`config.mk`:
```
export PLATFORM = ihp-sg13g2
export DESIGN_NAME = fc_train_sequencer
export DESIGN_NICKNAME = d
export VERILOG_FILES = /design/src/rtl/fc_seq_pkg.sv /design/src/rtl/osc_divider.sv /design/src/rtl/fc_train_sequencer.sv
export SDC_FILE = /design/constraint.sdc
export NUM_CORES = 1
export LEC_CHECK = 0
export BUFFER_PORTS_ARGS = -buffer_cell sg13g2_buf_2
export CAP_MARGIN = 20
export CORE_MARGIN = 20
export CORE_UTILIZATION = 45
export CTS_BUF_LIST = sg13g2_buf_8
export DETAILED_ROUTE_END_ITERATION = 8
export MAX_ROUTING_LAYER = Metal4
export PLACE_DENSITY_LB_ADDON = 0.1
export SETUP_SLACK_MARGIN = 0.2
export SYNTH_ARGS = -nofsm -noshare
export SYNTH_HDL_FRONTEND = slang
export SYNTH_SLANG_ARGS = --single-unit
```
`constraint.sdc`:
```
create_clock -name clk_in -period 4 [get_ports clk_in]
set_input_delay 0.8 -clock clk_in [delete_from_list [all_inputs] [get_ports clk_in]]
set_output_delay 0.8 -clock clk_in [all_outputs]
set_load 0.01 [all_outputs]
```
`src/rtl/fc_seq_pkg.sv`:
```
// Shared types and width helpers for the fc layer-chain training sequencer.
package fc_seq_pkg;

    typedef enum logic [2:0] {
        IDLE  = 3'd0,
        FETCH = 3'd1,
        FWD   = 3'd2,
        BWD   = 3'd3,
        DONE  = 3'd4
    } state_t;

    // Never returns 0 so that single-value counters still get a 1-bit register.
    function automatic int unsigned clog2_min1(input int unsigned v);
        return (v > 1) ? $clog2(v) : 1;
    endfunction

    function automatic int unsigned phase_w(input int unsigned fd, input int unsigned bk);
        return clog2_min1((fd > bk) ? fd : bk);
    endfunction

    function automatic int unsigned layer_w(input int unsigned n);
        return clog2_min1(n);
    endfunction

endpackage

```
`src/rtl/osc_divider.sv`:
```
// Free-running divided clock: toggles once every OSC_DIV input clocks.
module osc_divider
    import fc_seq_pkg::*;
#(
    parameter int unsigned OSC_DIV = 2
) (
    input  logic clk_in,
    input  logic rst_in,
    output logic oscillator_out
);

    localparam int unsigned CW = clog2_min1(OSC_DIV);
    localparam logic [CW-1:0] LAST = CW'(OSC_DIV - 1);

    logic [CW-1:0] r_cnt;
    logic          r_osc;

    always_ff @(posedge clk_in or negedge rst_in) begin
        if (!rst_in) begin
            r_cnt <= '0;
            r_osc <= 1'b0;
        end else if (r_cnt == LAST) begin
            r_cnt <= '0;
            r_osc <= ~r_osc;
        end else begin
            r_cnt <= r_cnt + CW'(1);
        end
    end

    assign oscillator_out = r_osc;

endmodule

```
`src/rtl/fc_train_sequencer.sv`:
```
// Sequences sample fetch, forward and backward strobes across a chain of fc layers.
module fc_train_sequencer
    import fc_seq_pkg::*;
#(
    parameter int unsigned NUM_LAYERS = 3,
    parameter int unsigned FD_CYCLES  = 3,
    parameter int unsigned BK_CYCLES  = 3,
    parameter int unsigned ITER_W     = 16,
    parameter int unsigned OSC_DIV    = 2
) (
    input  logic                  clk_in,
    input  logic                  rst_in,
    input  logic                  start_in,
    input  logic                  stop_in,
    input  logic                  infer_in,
    input  logic [ITER_W-1:0]     iterations_in,
    input  logic                  sample_valid_in,
    output logic                  sample_req_out,
    output logic [NUM_LAYERS-1:0] fd_prop_out,
    output logic [NUM_LAYERS-1:0] bk_prop_out,
    output logic                  oscillator_out,
    output logic                  busy_out,
    output logic                  done_out,
    output logic [ITER_W-1:0]     iter_count_out
);

    localparam int unsigned PW = phase_w(FD_CYCLES, BK_CYCLES);
    localparam int unsigned LW = layer_w(NUM_LAYERS);
    localparam logic [PW-1:0] FD_LAST    = PW'(FD_CYCLES - 1);
    localparam logic [PW-1:0] BK_LAST    = PW'(BK_CYCLES - 1);
    localparam logic [LW-1:0] LAYER_LAST = LW'(NUM_LAYERS - 1);
    localparam logic [NUM_LAYERS-1:0] ONE_HOT0 = NUM_LAYERS'(1);

    state_t                r_state, w_state_nxt;
    logic [LW-1:0]         r_layer, w_layer_nxt;
    logic [PW-1:0]         r_phase, w_phase_nxt;
    logic [ITER_W-1:0]     r_target, w_target_nxt;
    logic [ITER_W-1:0]     r_cnt, w_cnt_nxt;
    logic                  r_infer, w_infer_nxt;
    logic                  r_stop_pend, w_stop_nxt;
    logic                  w_end_iter;
    logic [ITER_W-1:0]     w_cnt_inc;

    logic                  r_req, r_busy, r_done;
    logic [NUM_LAYERS-1:0] r_fd, r_bk;

    assign w_cnt_inc = r_cnt + ITER_W'(1);

    always_comb begin
        w_state_nxt  = r_state;
        w_layer_nxt  = r_layer;
        w_phase_nxt  = r_phase;
        w_target_nxt = r_target;
        w_cnt_nxt    = r_cnt;
        w_infer_nxt  = r_infer;
        w_stop_nxt   = r_stop_pend;
        w_end_iter   = 1'b0;

        if (stop_in && (r_state == FETCH || r_state == FWD || r_state == BWD))
            w_stop_nxt = 1'b1;

        case (r_state)
            IDLE: begin
                if (start_in) begin
                    w_target_nxt = iterations_in;
                    w_infer_nxt  = infer_in;
                    w_cnt_nxt    = '0;
                    w_stop_nxt   = 1'b0;
                    w_state_nxt  = (iterations_in != '0) ? FETCH : DONE;
                end
            end
            FETCH: begin
                if (sample_valid_in) begin
                    w_state_nxt = FWD;
                    w_layer_nxt = '0;
                    w_phase_nxt = '0;
                end
            end
            FWD: begin
                if (r_phase == FD_LAST) begin
                    w_phase_nxt = '0;
                    if (r_layer != LAYER_LAST)
                        w_layer_nxt = r_layer + LW'(1);
                    else if (!r_infer)
                        w_state_nxt = BWD;
                    else
                        w_end_iter = 1'b1;
                end else begin
                    w_phase_nxt = r_phase + PW'(1);
                end
            end
            BWD: begin
                if (r_phase == BK_LAST) begin
                    w_phase_nxt = '0;
                    if (r_layer != '0)
                        w_layer_nxt = r_layer - LW'(1);
                    else
                        w_end_iter = 1'b1;
                end else begin
                    w_phase_nxt = r_phase + PW'(1);
                end
            end
            DONE:    w_state_nxt = IDLE;
            default: w_state_nxt = IDLE;
        endcase

        // A stop arriving on the final strobe edge still ends the run there.
        if (w_end_iter) begin
            w_cnt_nxt   = w_cnt_inc;
            w_state_nxt = (w_cnt_inc == r_target || w_stop_nxt) ? DONE : FETCH;
        end
    end

    always_ff @(posedge clk_in or negedge rst_in) begin
        if (!rst_in) begin
            r_state     <= IDLE;
            r_layer     <= '0;
            r_phase     <= '0;
            r_target    <= '0;
            r_cnt       <= '0;
            r_infer     <= 1'b0;
            r_stop_pend <= 1'b0;
            r_req       <= 1'b0;
            r_fd        <= '0;
            r_bk        <= '0;
            r_busy      <= 1'b0;
            r_done      <= 1'b0;
        end else begin
            r_state     <= w_state_nxt;
            r_layer     <= w_layer_nxt;
            r_phase     <= w_phase_nxt;
            r_target    <= w_target_nxt;
            r_cnt       <= w_cnt_nxt;
            r_infer     <= w_infer_nxt;
            r_stop_pend <= w_stop_nxt;
            // Outputs are registered from the next state so they align with it.
            r_req       <= (w_state_nxt == FETCH);
            r_fd        <= (w_state_nxt == FWD) ? (ONE_HOT0 << w_layer_nxt) : '0;
            r_bk        <= (w_state_nxt == BWD) ? (ONE_HOT0 << w_layer_nxt) : '0;
            r_busy      <= (w_state_nxt != IDLE);
            r_done      <= (w_state_nxt == DONE);
        end
    end

    osc_divider #(.OSC_DIV(OSC_DIV)) u_osc (
        .clk_in         (clk_in),
        .rst_in         (rst_in),
        .oscillator_out (oscillator_out)
    );

    assign sample_req_out = r_req;
    assign fd_prop_out    = r_fd;
    assign bk_prop_out    = r_bk;
    assign busy_out       = r_busy;
    assign done_out       = r_done;
    assign iter_count_out = r_cnt;

endmodule

```
==> results of run 1 <==
[kinds of logic (layout without fill, tap and decap cells)]
| family | Yosys count | after routing | share of synthesized area |
|---|---|---|---|
| multiplexers | 22 | 22 | 0.0780 |
| AND/OR/NAND/NOR | 124 | 124 | 0.227 |
| buffers and inverters | 26 | 97 | 0.0326 |
| XOR/XNOR | 16 | 16 | 0.0454 |
| AO/OA/AOI/OAI | 68 | 68 | 0.129 |
| flip-flops | 51 | 51 | 0.488 |
[per-stage QoR]
stage / instances / utilization / hold WS (ns)
floorplan: 307 / - / 0.236
global placement: 364 / 0.519 / 0.254
detailed placement: 364 / 0.519 / 0.262
CTS: 378 / 0.541 / 0.270
global route: 378 / 0.541 / 0.276
finish: 378 / 0.541 / 0.262
[worst paths after layout]
kind	end	slack (ns)	cells past startpoint
worst max-delay path	done_out	2.21	6
worst min-delay path	u_osc.r_cnt	0.26	1
worst max register to register	done_out	2.21	6
worst min register to register	u_osc.r_cnt	0.26	1
max in group asynchronous	busy_out	2.23	5
min in group asynchronous	r_target[5]	0.87	1
[power groups by stage]
| stage | combinational, mW | clock (mW) | sequential, mW |
|---|---|---|---|
| final | 0.580 | 0.292 | 1.10 |
| after global routing | 0.647 | 0.317 | 1.13 |
| after CTS | 0.586 | 0.299 | 1.11 |
| after detailed placement | 0.583 | 0 | 1.11 |
| after global placement | 0.572 | 0 | 1.11 |
| after floorplan | 0.405 | 0 | 1.08 |
[layout by cell type, fill, tap and decap left out, types with 16 or more instances in the layout]
cell | netlist | final
inv_1 | 13 | 18
nand3_1 | 16 | 16
o21ai_1 | 33 | 33
dfrbpq_1 | 51 | 51
nor2_1 | 19 | 19
nand2_1 | 20 | 20
a21oi_1 | 22 | 22
buf_1 | 12 | 23
mux2_1 | 22 | 22
buf_2 | 1 | 47
[routing by layer]
metal / global-route usage / share of wire / vias up / routed length [um]
Metal5: - / 0 / - / 0
Metal3: 0.0995 / 0.43 / 35 / 4300
Metal1: - / - / 1280 / -
Metal2: 0.168 / 0.55 / 1077 / 5510
Metal4: 0 / 0.018 / 0 / 180
[state kept, by name (all words and copies together) (netlist names)]
name and count:
r_target 16, r_phase 2, r_layer 2, r_state 2, sample_req_out 1, done_out 1, bk_prop_out 3, u_osc.r_cnt 1
fd_prop_out 3, iter_count_out 16, r_stop_pend 1, busy_out 1, u_osc.oscillator_out 1, r_infer 1
[area by class of cell]
| cell class | instances | area, um2 |
|---|---|---|
| clock inverter | 5 | 27.2 |
| fill | 607 | 4970 |
| inverter | 13 | 70.8 |
| sequential | 51 | 2500 |
| multi-input combinational | 230 | 2450 |
| clock buffer | 9 | 212 |
| timing repair buffer | 70 | 593 |
==> qor.yml, run 1 <==
power:
  clkPwrFrac: 0.148
  switching_share: 0.284
  ir_worst_vdd_mv: 5.31
  leakagePower_nw: 339
  pwr-share-comb: 0.294
  p_total_mw: 1.97
  power.switching_uw: 561
  p_per_area_mw_per_mm2: 337
  internal_power_mw: 1.41
  p_seq_frac: 0.558
worst_setup_path:
  end_kind: "flip-flop"
  cpLargestDelayFamily: "simple AND/OR/NAND/NOR gates"
  worst-setup-path-type: "reg2reg"
  cp_slowest_cell: "nand4_1"
  cp-start-kind: "flip-flop"
  cp_cell_sequence: "nand4_1 -> nor4_1 -> o21ai_1 -> a22oi_1 -> and4_1 -> or3_1"
  r2r-start: "iter_count_out[3]"
  cp_max_fo: 8
  path_buf_inv: 0
  cp.arrival_ns: 1.85
  critical_path.max_stage_delay_ns: 0.43
  cp.required_ns: 4.06
  cp-startpoint: "iter_count_out[3]"
global_route:
  overflow: 0
  grt_pass1_wl_um: 15700
  grt_usage: 0.0902
  grt_pass1_vias: 2417
  antenna_found_initial: 0
  grt_max_degree: 9
place:
  post_dp_cell_area_mm2: 0.00562
  place_congestion: 0.654
  hpwlAfterDp_um: 7870
  portBuffers: 47
  pre_cts_ws_ns: 2.03
drt:
  wirelength_um: 9990
  wire_per_inst_um: 26.4
  drc_errors: 0
  drt_iter0_drc: 122
  drtPass1Iterations: 4
  vias_per_cell: 6.33
  antenna_left: 0
  route.vias.total: 2392
sta:
  slew_viol_final: 0
  setup_tns_ns: 0
  finClkSkew_ns: 0.00311
  setup_slack_ns: 2.21
  finalSetupViolCount: 0
  fmax_mhz: 559
  rsz0062_at_grt: "false"
  fin_crit_ns: 1.79
  tightest_slew_ns: 0.430
  drv_fanout: 0
  fin_crit_sh: 0.447
  slew_headroom: 0.828
  hold_violations: 0
clock_network:
  h-tree-depth: 3
  postCtsResizedCells: 0
  cts_tree: "built"
  clk_latency_ns: 0.17
  cts_setup_buffers: 0
  cts.sinks: 51
  cts.hold.buffers_added: 0
  cts_buffers: 9
  clock-root-buffer: "buf_8"
  clock_path_buffers: 2
  path_clk_slew_ns: 0.03
floorplan:
  start_util: 0.473
  taps: 0
  die-area_mm2: 0.0215
  die_x_um: 147
  die_y_um: 147
  core_region_area_mm2: 0.0108
  pin_count: 48
  rows: 27
run:
  cap_violations: 0
cells_and_area:
  diodes: 0
  areaGrowthSynthToFinish_pct: 14.4
  final_layout_size_suffix_gt1_frac: 0.151
  fin_area_mm2: 0.00586
  num-nets-final: 397
yosys:
  avgSynthCellArea_um2: 16.7
  yosys_warnings: 1
  syn-num-nets: 329
  synth_commonest_cells: "51 x dfrbpq_1, 33 x o21ai_1, 22 x a21oi_1, 22 x mux2_1, 20 x nand2_1"
  yosys_register_bits: 51
  netlist_instances: 307
  netlist_top_cells_area: "dfrbpq_1 49%, mux2_1 7.8%, o21ai_1 5.8%, a21oi_1 3.9%, nor4_1 3.0%"
  seq_area_frac_synth: 0.488
  netlist_area_mm2: 0.00512
  synth_largest_area_cell: "dfrbpq_1"
  yosysUniqueCellTypes: 28
  synth_most_common_cell: "dfrbpq_1"
  synth_top_area_frac: 0.488
  synthFlopType: "dfrbpq_1"
worst_hold_path:
  hold_class: "reg2reg"
  hold_start: "u_osc.r_cnt"
status:
  status: "finished, final reports clean"
Power figures use the tool's default switching activity.
==> run 2, diff against run 1 <==
==> constraint.sdc (replaced) <==
create_clock -name clk_in -period 1.4 [get_ports clk_in]
set_input_delay 0.28 -clock clk_in [delete_from_list [all_inputs] [get_ports clk_in]]
set_output_delay 0.28 -clock clk_in [all_outputs]
set_load 0.01 [all_outputs]
==> run 2 against run 1 <==
- register-to-register slack worse by 2.1 ns
- clock skew is 0.0011 ns higher
- non-clock buffer count is 39 higher
- flip-flop and latch count stayed put
- final cell count is 11% higher
- clock power grew to 2.9 times the previous value
- sequential power grew to 2.8 times the previous value
- worst hold slack worse by 0.0095 ns
- global-route usage is 0.30 points higher
==> qor.yml, run 2 (synthesis results as in run 1) <==
floorplan:
  die_y_um: 147  # unchanged
  core_region_area_mm2: 0.0108  # unchanged
  start_util: 0.473  # unchanged
  taps: 0  # unchanged
  rows: 27  # unchanged
  die_x_um: 147  # unchanged
  die-area_mm2: 0.0215  # unchanged
  pin_count: 48  # unchanged
status:
  status: "finished, final reports clean"
global_route:
  overflow: 0  # unchanged
  grt_pass1_wl_um: 16200  # +2.9%
  grt_pass1_vias: 2582  # +6.8%
  grt_usage: 0.0932  # +0.00304
  grt_max_degree: 9  # unchanged
  antenna_found_initial: 0  # unchanged
cells_and_area:
  post-route-util: 0.591  # +0.0506
  n_fill_cell: 595  # -2.0%
  diodes: 0  # unchanged
  num-nets-final: 436  # +9.8%
  layout_commonest_cell: "buf_2"
  final_layout_size_suffix_gt1_frac: 0.258  # +0.107
  areaGrowthSynthToFinish_pct: 25.1
  layout_common_cells: "62 x buf_2, 43 x dfrbpq_1, 37 x buf_1"
  multi_input_area_mm2: 0.00255  # +3.8%
  fin_area_mm2: 0.00640  # +9.4%
  instances_no_fill: 419  # +11%
  regArea_mm2: 0.00251  # +0.58%
worst_setup_path:
  cp.required_ns: 1.46  # -2.60 ns
  cp_cell_sequence: "nand4_1 -> buf_8 -> buf_4 -> nor4_2 -> o21ai_1 -> a22oi_1 -> and4_1 -> or3_1"
  cp.arrival_ns: 1.40  # -0.45 ns
  cp_slowest_cell: "and4_1"
  critical_path.max_stage_delay_ns: 0.20  # -0.23 ns
  worst-setup-path-type: "reg2reg"
  cp_max_fo: 5  # -3
  end_kind: "flip-flop"
  cp-start-kind: "flip-flop"
place:
  dp_cells: 388  # +6.6%
  portBuffers: 47  # unchanged
  hpwlAfterDp_um: 8090  # +2.7%
  post_dp_cell_area_mm2: 0.00588  # +4.7%
  place_congestion: 0.653  # -0.28%
power:
  clkPwrFrac: 0.143  # -0.005
  p_seq_frac: 0.527  # -0.031
  ir_worst_vdd_mv: 17.5  # +230%
  switching_share: 0.285  # +0.00104
  pwr-share-comb: 0.331  # +0.037
  leakagePower_nw: 312  # -7.9%
  p_total_mw: 5.91  # +200%
  p_per_area_mw_per_mm2: 924  # +170%
  internal_power_mw: 4.23  # +200%
  power.switching_mw: 1.69  # +200%
drt:
  wire_per_inst_um: 25.0  # -5.3%
  route.vias.total: 2534  # +5.9%
  antenna_left: 0  # unchanged
  drt_iter0_drc: 132  # +8.2%
  vias_per_cell: 6.05  # -4.4%
  wirelength_um: 10500  # +5.0%
  drtPass1Iterations: 4  # unchanged
  drc_errors: 0  # unchanged
sta:
  fin_crit_sh: 0.953  # +0.506
  drv_fanout: 0  # unchanged
  slew_viol_final: 0  # unchanged
  fin_crit_ns: 1.33  # -0.453 ns
  slew_headroom: 0.902  # +0.0736
  finalSetupViolCount: 0  # unchanged
  tightest_slew_ns: 0.246  # -0.185 ns
  finClkSkew_ns: 0.00423  # +0.00113 ns
  rsz0062_at_grt: "true"
  fmax_mhz: 750  # +34%
  hold_violations: 0  # unchanged
clock_network:
  path_clk_slew_ns: 0.03  # about the same
  cts_tree: "built"
  h-tree-depth: 3  # unchanged
  cts_buffers: 9  # unchanged
  cts.sinks: 51  # unchanged
  cts.hold.buffers_added: 0  # unchanged
  clock-root-buffer: "buf_8"
  clk_latency_ns: 0.18  # about the same
  clock_path_buffers: 2  # unchanged
worst_hold_path:
  hold_class: "reg2reg"
run:
  cap_violations: 0  # unchanged
## run 2: final cells by class
type / count / area share
Inverter: 13 / 0.0111
Multi-Input combinational cell: 230 / 0.398
Timing Repair Buffer: 109 / 0.160
Sequential cell: 51 / 0.392
Clock inverter: 7 / 0.00595
Clock buffer: 9 / 0.0332
## run 2: critical path, delay by kind of cell, from the launching register on
kind                   cells  cell delay (ns)
AO/OA/AOI/OAI              2             0.20
buffers and inverters      2             0.20
flip-flops                 1             0.18
AND/OR/NAND/NOR            4             0.63
## run 2: worst paths after layout
check,from,end,slack (ns),depth (start not counted)
min in group asynchronous,rst_in,iter_count_out[12],0.35,1
worst min register to register,u_osc.r_cnt,u_osc.r_cnt,0.25,1
max in group asynchronous,rst_in,u_osc.r_cnt,0.72,3
worst max-delay path,iter_count_out[1],done_out,0.07,8
worst min-delay path,u_osc.r_cnt,u_osc.r_cnt,0.25,1
worst max register to register,iter_count_out[1],done_out,0.07,8
## run 2: timing repair
item	4_1_cts	5_1_grt
endpoints found under the hold margin	0	0
setup endpoints to repair	22	24
setup buffers	8	7
resized for setup	11	22
pin swaps	3	8
## run 2: power by group through the flow
| stage | clock (mW) | sequential, mW | combinational, mW |
|---|---|---|---|
| after CTS | 0.862 | 3.11 | 1.88 |
| after detailed placement | 0 | 3.12 | 1.82 |
| after global routing | 0.919 | 3.18 | 2.16 |
| after global placement | 0 | 3.11 | 1.81 |
| after floorplan | 0 | 3.09 | 1.18 |
| final | 0.844 | 3.11 | 1.95 |
## run 2: metrics by stage
| step | hold WS (ns) | setup TNS (ns) | worst slack [ns] |
|---|---|---|---|
| 2_1_floorplan | 0.236 | 0 | 0.0692 |
| 3_3_place_gp | 0.246 | 0 | 0.0340 |
| 3_5_place_dp | 0.249 | 0 | 0.0252 |
| 4_1_cts | 0.257 | 0 | 0.0654 |
| 5_1_grt | 0.263 | -0.00426 | -0.00426 |
| 6_report | 0.253 | 0 | 0.0658 |
## run 2: routing by layer
layer / GRT usage / wire, um / share of wire
Metal3: 0.105 / 4590 / 0.44
Metal2: 0.169 / 5510 / 0.53
Metal5: - / 0 / 0
Metal4: 0.00236 / 386 / 0.037
==> run 3, diff against run 2 <==
--- a/config.mk
+++ b/config.mk
@@ -12,7 +12,7 @@
 export CTS_BUF_LIST = sg13g2_buf_8
 export DETAILED_ROUTE_END_ITERATION = 8
 export MAX_ROUTING_LAYER = Metal4
-export PLACE_DENSITY_LB_ADDON = 0.1
+export PLACE_DENSITY_LB_ADDON = 0.25
 export SETUP_SLACK_MARGIN = 0.2
 export SYNTH_ARGS = -nofsm -noshare
 export SYNTH_HDL_FRONTEND = slang
==> run 3 against run 2 <==
- core utilization fell by 0.30 points
- worst hold slack gained 0.0046 ns
- cell area shrank 0.51%
- final cell count increased by 0.95%
- via count up 1.4%
- largest cell class unchanged
- critical path depth fell by 1
- worst setup slack got worse by 0.0014 ns
- clock power is 2% higher
- flip-flop and latch count stayed put
==> qor.yml, run 3 (synthesis results as in run 1) <==
status:
  status: "finished, final reports clean"
floorplan:
  rows: 27  # unchanged
  taps: 0  # unchanged
  die_y_um: 147  # unchanged
  pin_count: 48  # unchanged
  core_region_area_mm2: 0.0108  # unchanged
  start_util: 0.473  # unchanged
  die-area_mm2: 0.0215  # unchanged
  die_x_um: 147  # unchanged
drt:
  wirelength_um: 10400  # -1.3%
  wl_metal2_um: 5490  # -0.49%
  vias_per_cell: 6.07  # +0.42%
  antenna_left: 0  # unchanged
  metal3_wirelength_um: 4580  # -0.24%
  drt_iter0_drc: 141  # +6.8%
  wl_metal4_um: 283  # -27%
  drc_errors: 0  # unchanged
  wire_per_inst_um: 24.5  # -2.3%
  drtPass1Iterations: 6  # +2
  route.vias.total: 2569  # +1.4%
place:
  dp_cells: 391  # +0.77%
  post_dp_cell_area_mm2: 0.00587  # -0.12%
  pre_cts_ws_ns: 0.0541  # +0.0289 ns
  portBuffers: 47  # unchanged
  hpwlAfterDp_um: 8000  # -1.1%
  place_congestion: 0.668  # +2.4%
sta:
  slew_viol_final: 0  # unchanged
  fin_crit_ns: 1.34  # +0.00138 ns
  fin_crit_sh: 0.954  # +0.000985
  drv_fanout: 0  # unchanged
  setup_tns_ns: 0  # unchanged
  hold_violations: 0  # unchanged
  rsz0062_at_grt: "true"
  finClkSkew_ns: 0.00504  # +0.000806 ns
  fmax_mhz: 749  # -0.10%
  slew_headroom: 0.908  # +0.00614
  finalSetupViolCount: 0  # unchanged
  tightest_slew_ns: 0.231  # -0.0154 ns
  hold_slack_ns: 0.257  # +0.00464 ns
  setup_slack_ns: 0.0645  # -0.00138 ns
power:
  power.switching_mw: 1.67  # -0.77%
  p_per_area_mw_per_mm2: 920  # -0.41%
  p_seq_frac: 0.527  # about the same
  internal_power_mw: 4.19  # -0.98%
  ir_worst_vdd_mv: 12.2  # -30%
  switching_share: 0.286  # +0.000439
  leakagePower_nw: 313  # +0.39%
  pwr-share-comb: 0.325  # -0.006
  clkPwrFrac: 0.147  # +0.004
worst_setup_path:
  end_kind: "flip-flop"
  cp_max_fo: 5  # unchanged
  worst-setup-path-type: "reg2reg"
  cp.arrival_ns: 1.39  # about the same
  cp.required_ns: 1.46  # about the same
  cp-start-kind: "flip-flop"
cells_and_area:
  final_layout_size_suffix_gt1_frac: 0.227  # -0.0308
  num-nets-final: 440  # +0.92%
  areaGrowthSynthToFinish_pct: 24.5
  layout_common_cells: "60 x buf_2, 45 x dfrbpq_1, 45 x buf_1"
  instances_no_fill: 423  # +0.95%
  fin_area_mm2: 0.00637  # -0.51%
  layout_commonest_cell: "buf_2"
  diodes: 0  # unchanged
clock_network:
  clock_path_buffers: 2  # unchanged
  cts.sinks: 51  # unchanged
  cts_tree: "built"
  clk_latency_ns: 0.18  # about the same
  h-tree-depth: 3  # unchanged
  clock-root-buffer: "buf_8"
  cts_buffers: 9  # unchanged
  path_clk_slew_ns: 0.03  # about the same
global_route:
  grt_pass1_wl_um: 16000  # -1.5%
  grt_pass1_vias: 2594  # +0.46%
  overflow: 0  # unchanged
  grt_max_degree: 9  # unchanged
  grt_usage: 0.0907  # -0.00253
  antenna_found_initial: 0  # unchanged
worst_hold_path:
  hold_class: "reg2reg"
run:
  cap_violations: 0  # unchanged
[run 3: timing repair]
item,in CTS,in global routing
setup buffers,11,5
endpoints found under the setup margin,31,40
pin swaps,9,8
resized for setup,8,19
hold buffers,0,0
[run 3: final cells by class]
class | instances | area [um2]
Clock buffer | 9 | 212
Sequential cell | 51 | 2510
Inverter | 13 | 70.8
Fill cell | 593 | 4460
Clock inverter | 7 | 38.1
Timing Repair Buffer | 113 | 1020
Multi-Input combinational cell | 230 | 2520
[run 3: final timing paths]
kind	start	to	slack, ns	cells past startpoint
setup reg to reg	iter_count_out[6]	done_out	0.06	7
hold reg to reg	u_osc.r_cnt	u_osc.r_cnt	0.26	1
max in group asynchronous	rst_in	r_phase[0]	0.74	3
hold / removal	u_osc.r_cnt	u_osc.r_cnt	0.26	1
setup / recovery	iter_count_out[6]	done_out	0.06	7
min in group asynchronous	rst_in	iter_count_out[0]	0.31	1
[run 3: stage by stage]
step                power, mW  utilization
global placement         4.87        0.542
finish                   5.86        0.588
CTS                      5.82        0.576
detailed placement       4.92        0.542
global route             6.18        0.588
floorplan                4.28            -
[run 3: layer usage]
metal / track usage / vias to the layer above / share of wire
Metal5: - / - / 0
Metal4: 0.00107 / 0 / 0.027
Metal3: 0.105 / 54 / 0.44
Metal2: 0.161 / 1144 / 0.53
Metal1: - / 1371 / -
[run 3: power by group through the flow]
stage / Sequential (mW) / Combinational [mW] / Clock (mW)
6_report: 3.09 / 1.91 / 0.863
5_1_grt: 3.15 / 2.10 / 0.932
4_1_cts: 3.09 / 1.85 / 0.883
3_5_place_dp: 3.11 / 1.81 / 0
3_3_place_gp: 3.09 / 1.78 / 0
2_1_floorplan: 3.09 / 1.18 / 0
[run 3: critical path, stage by stage (launching register included)]
cell and delay [ns]:
dfrbpq_1 0.19, nand4_1 0.15, buf_2 0.14, or4_1 0.23, mux2_1 0.15, a22oi_1 0.09, and4_1 0.19, or3_1 0.09
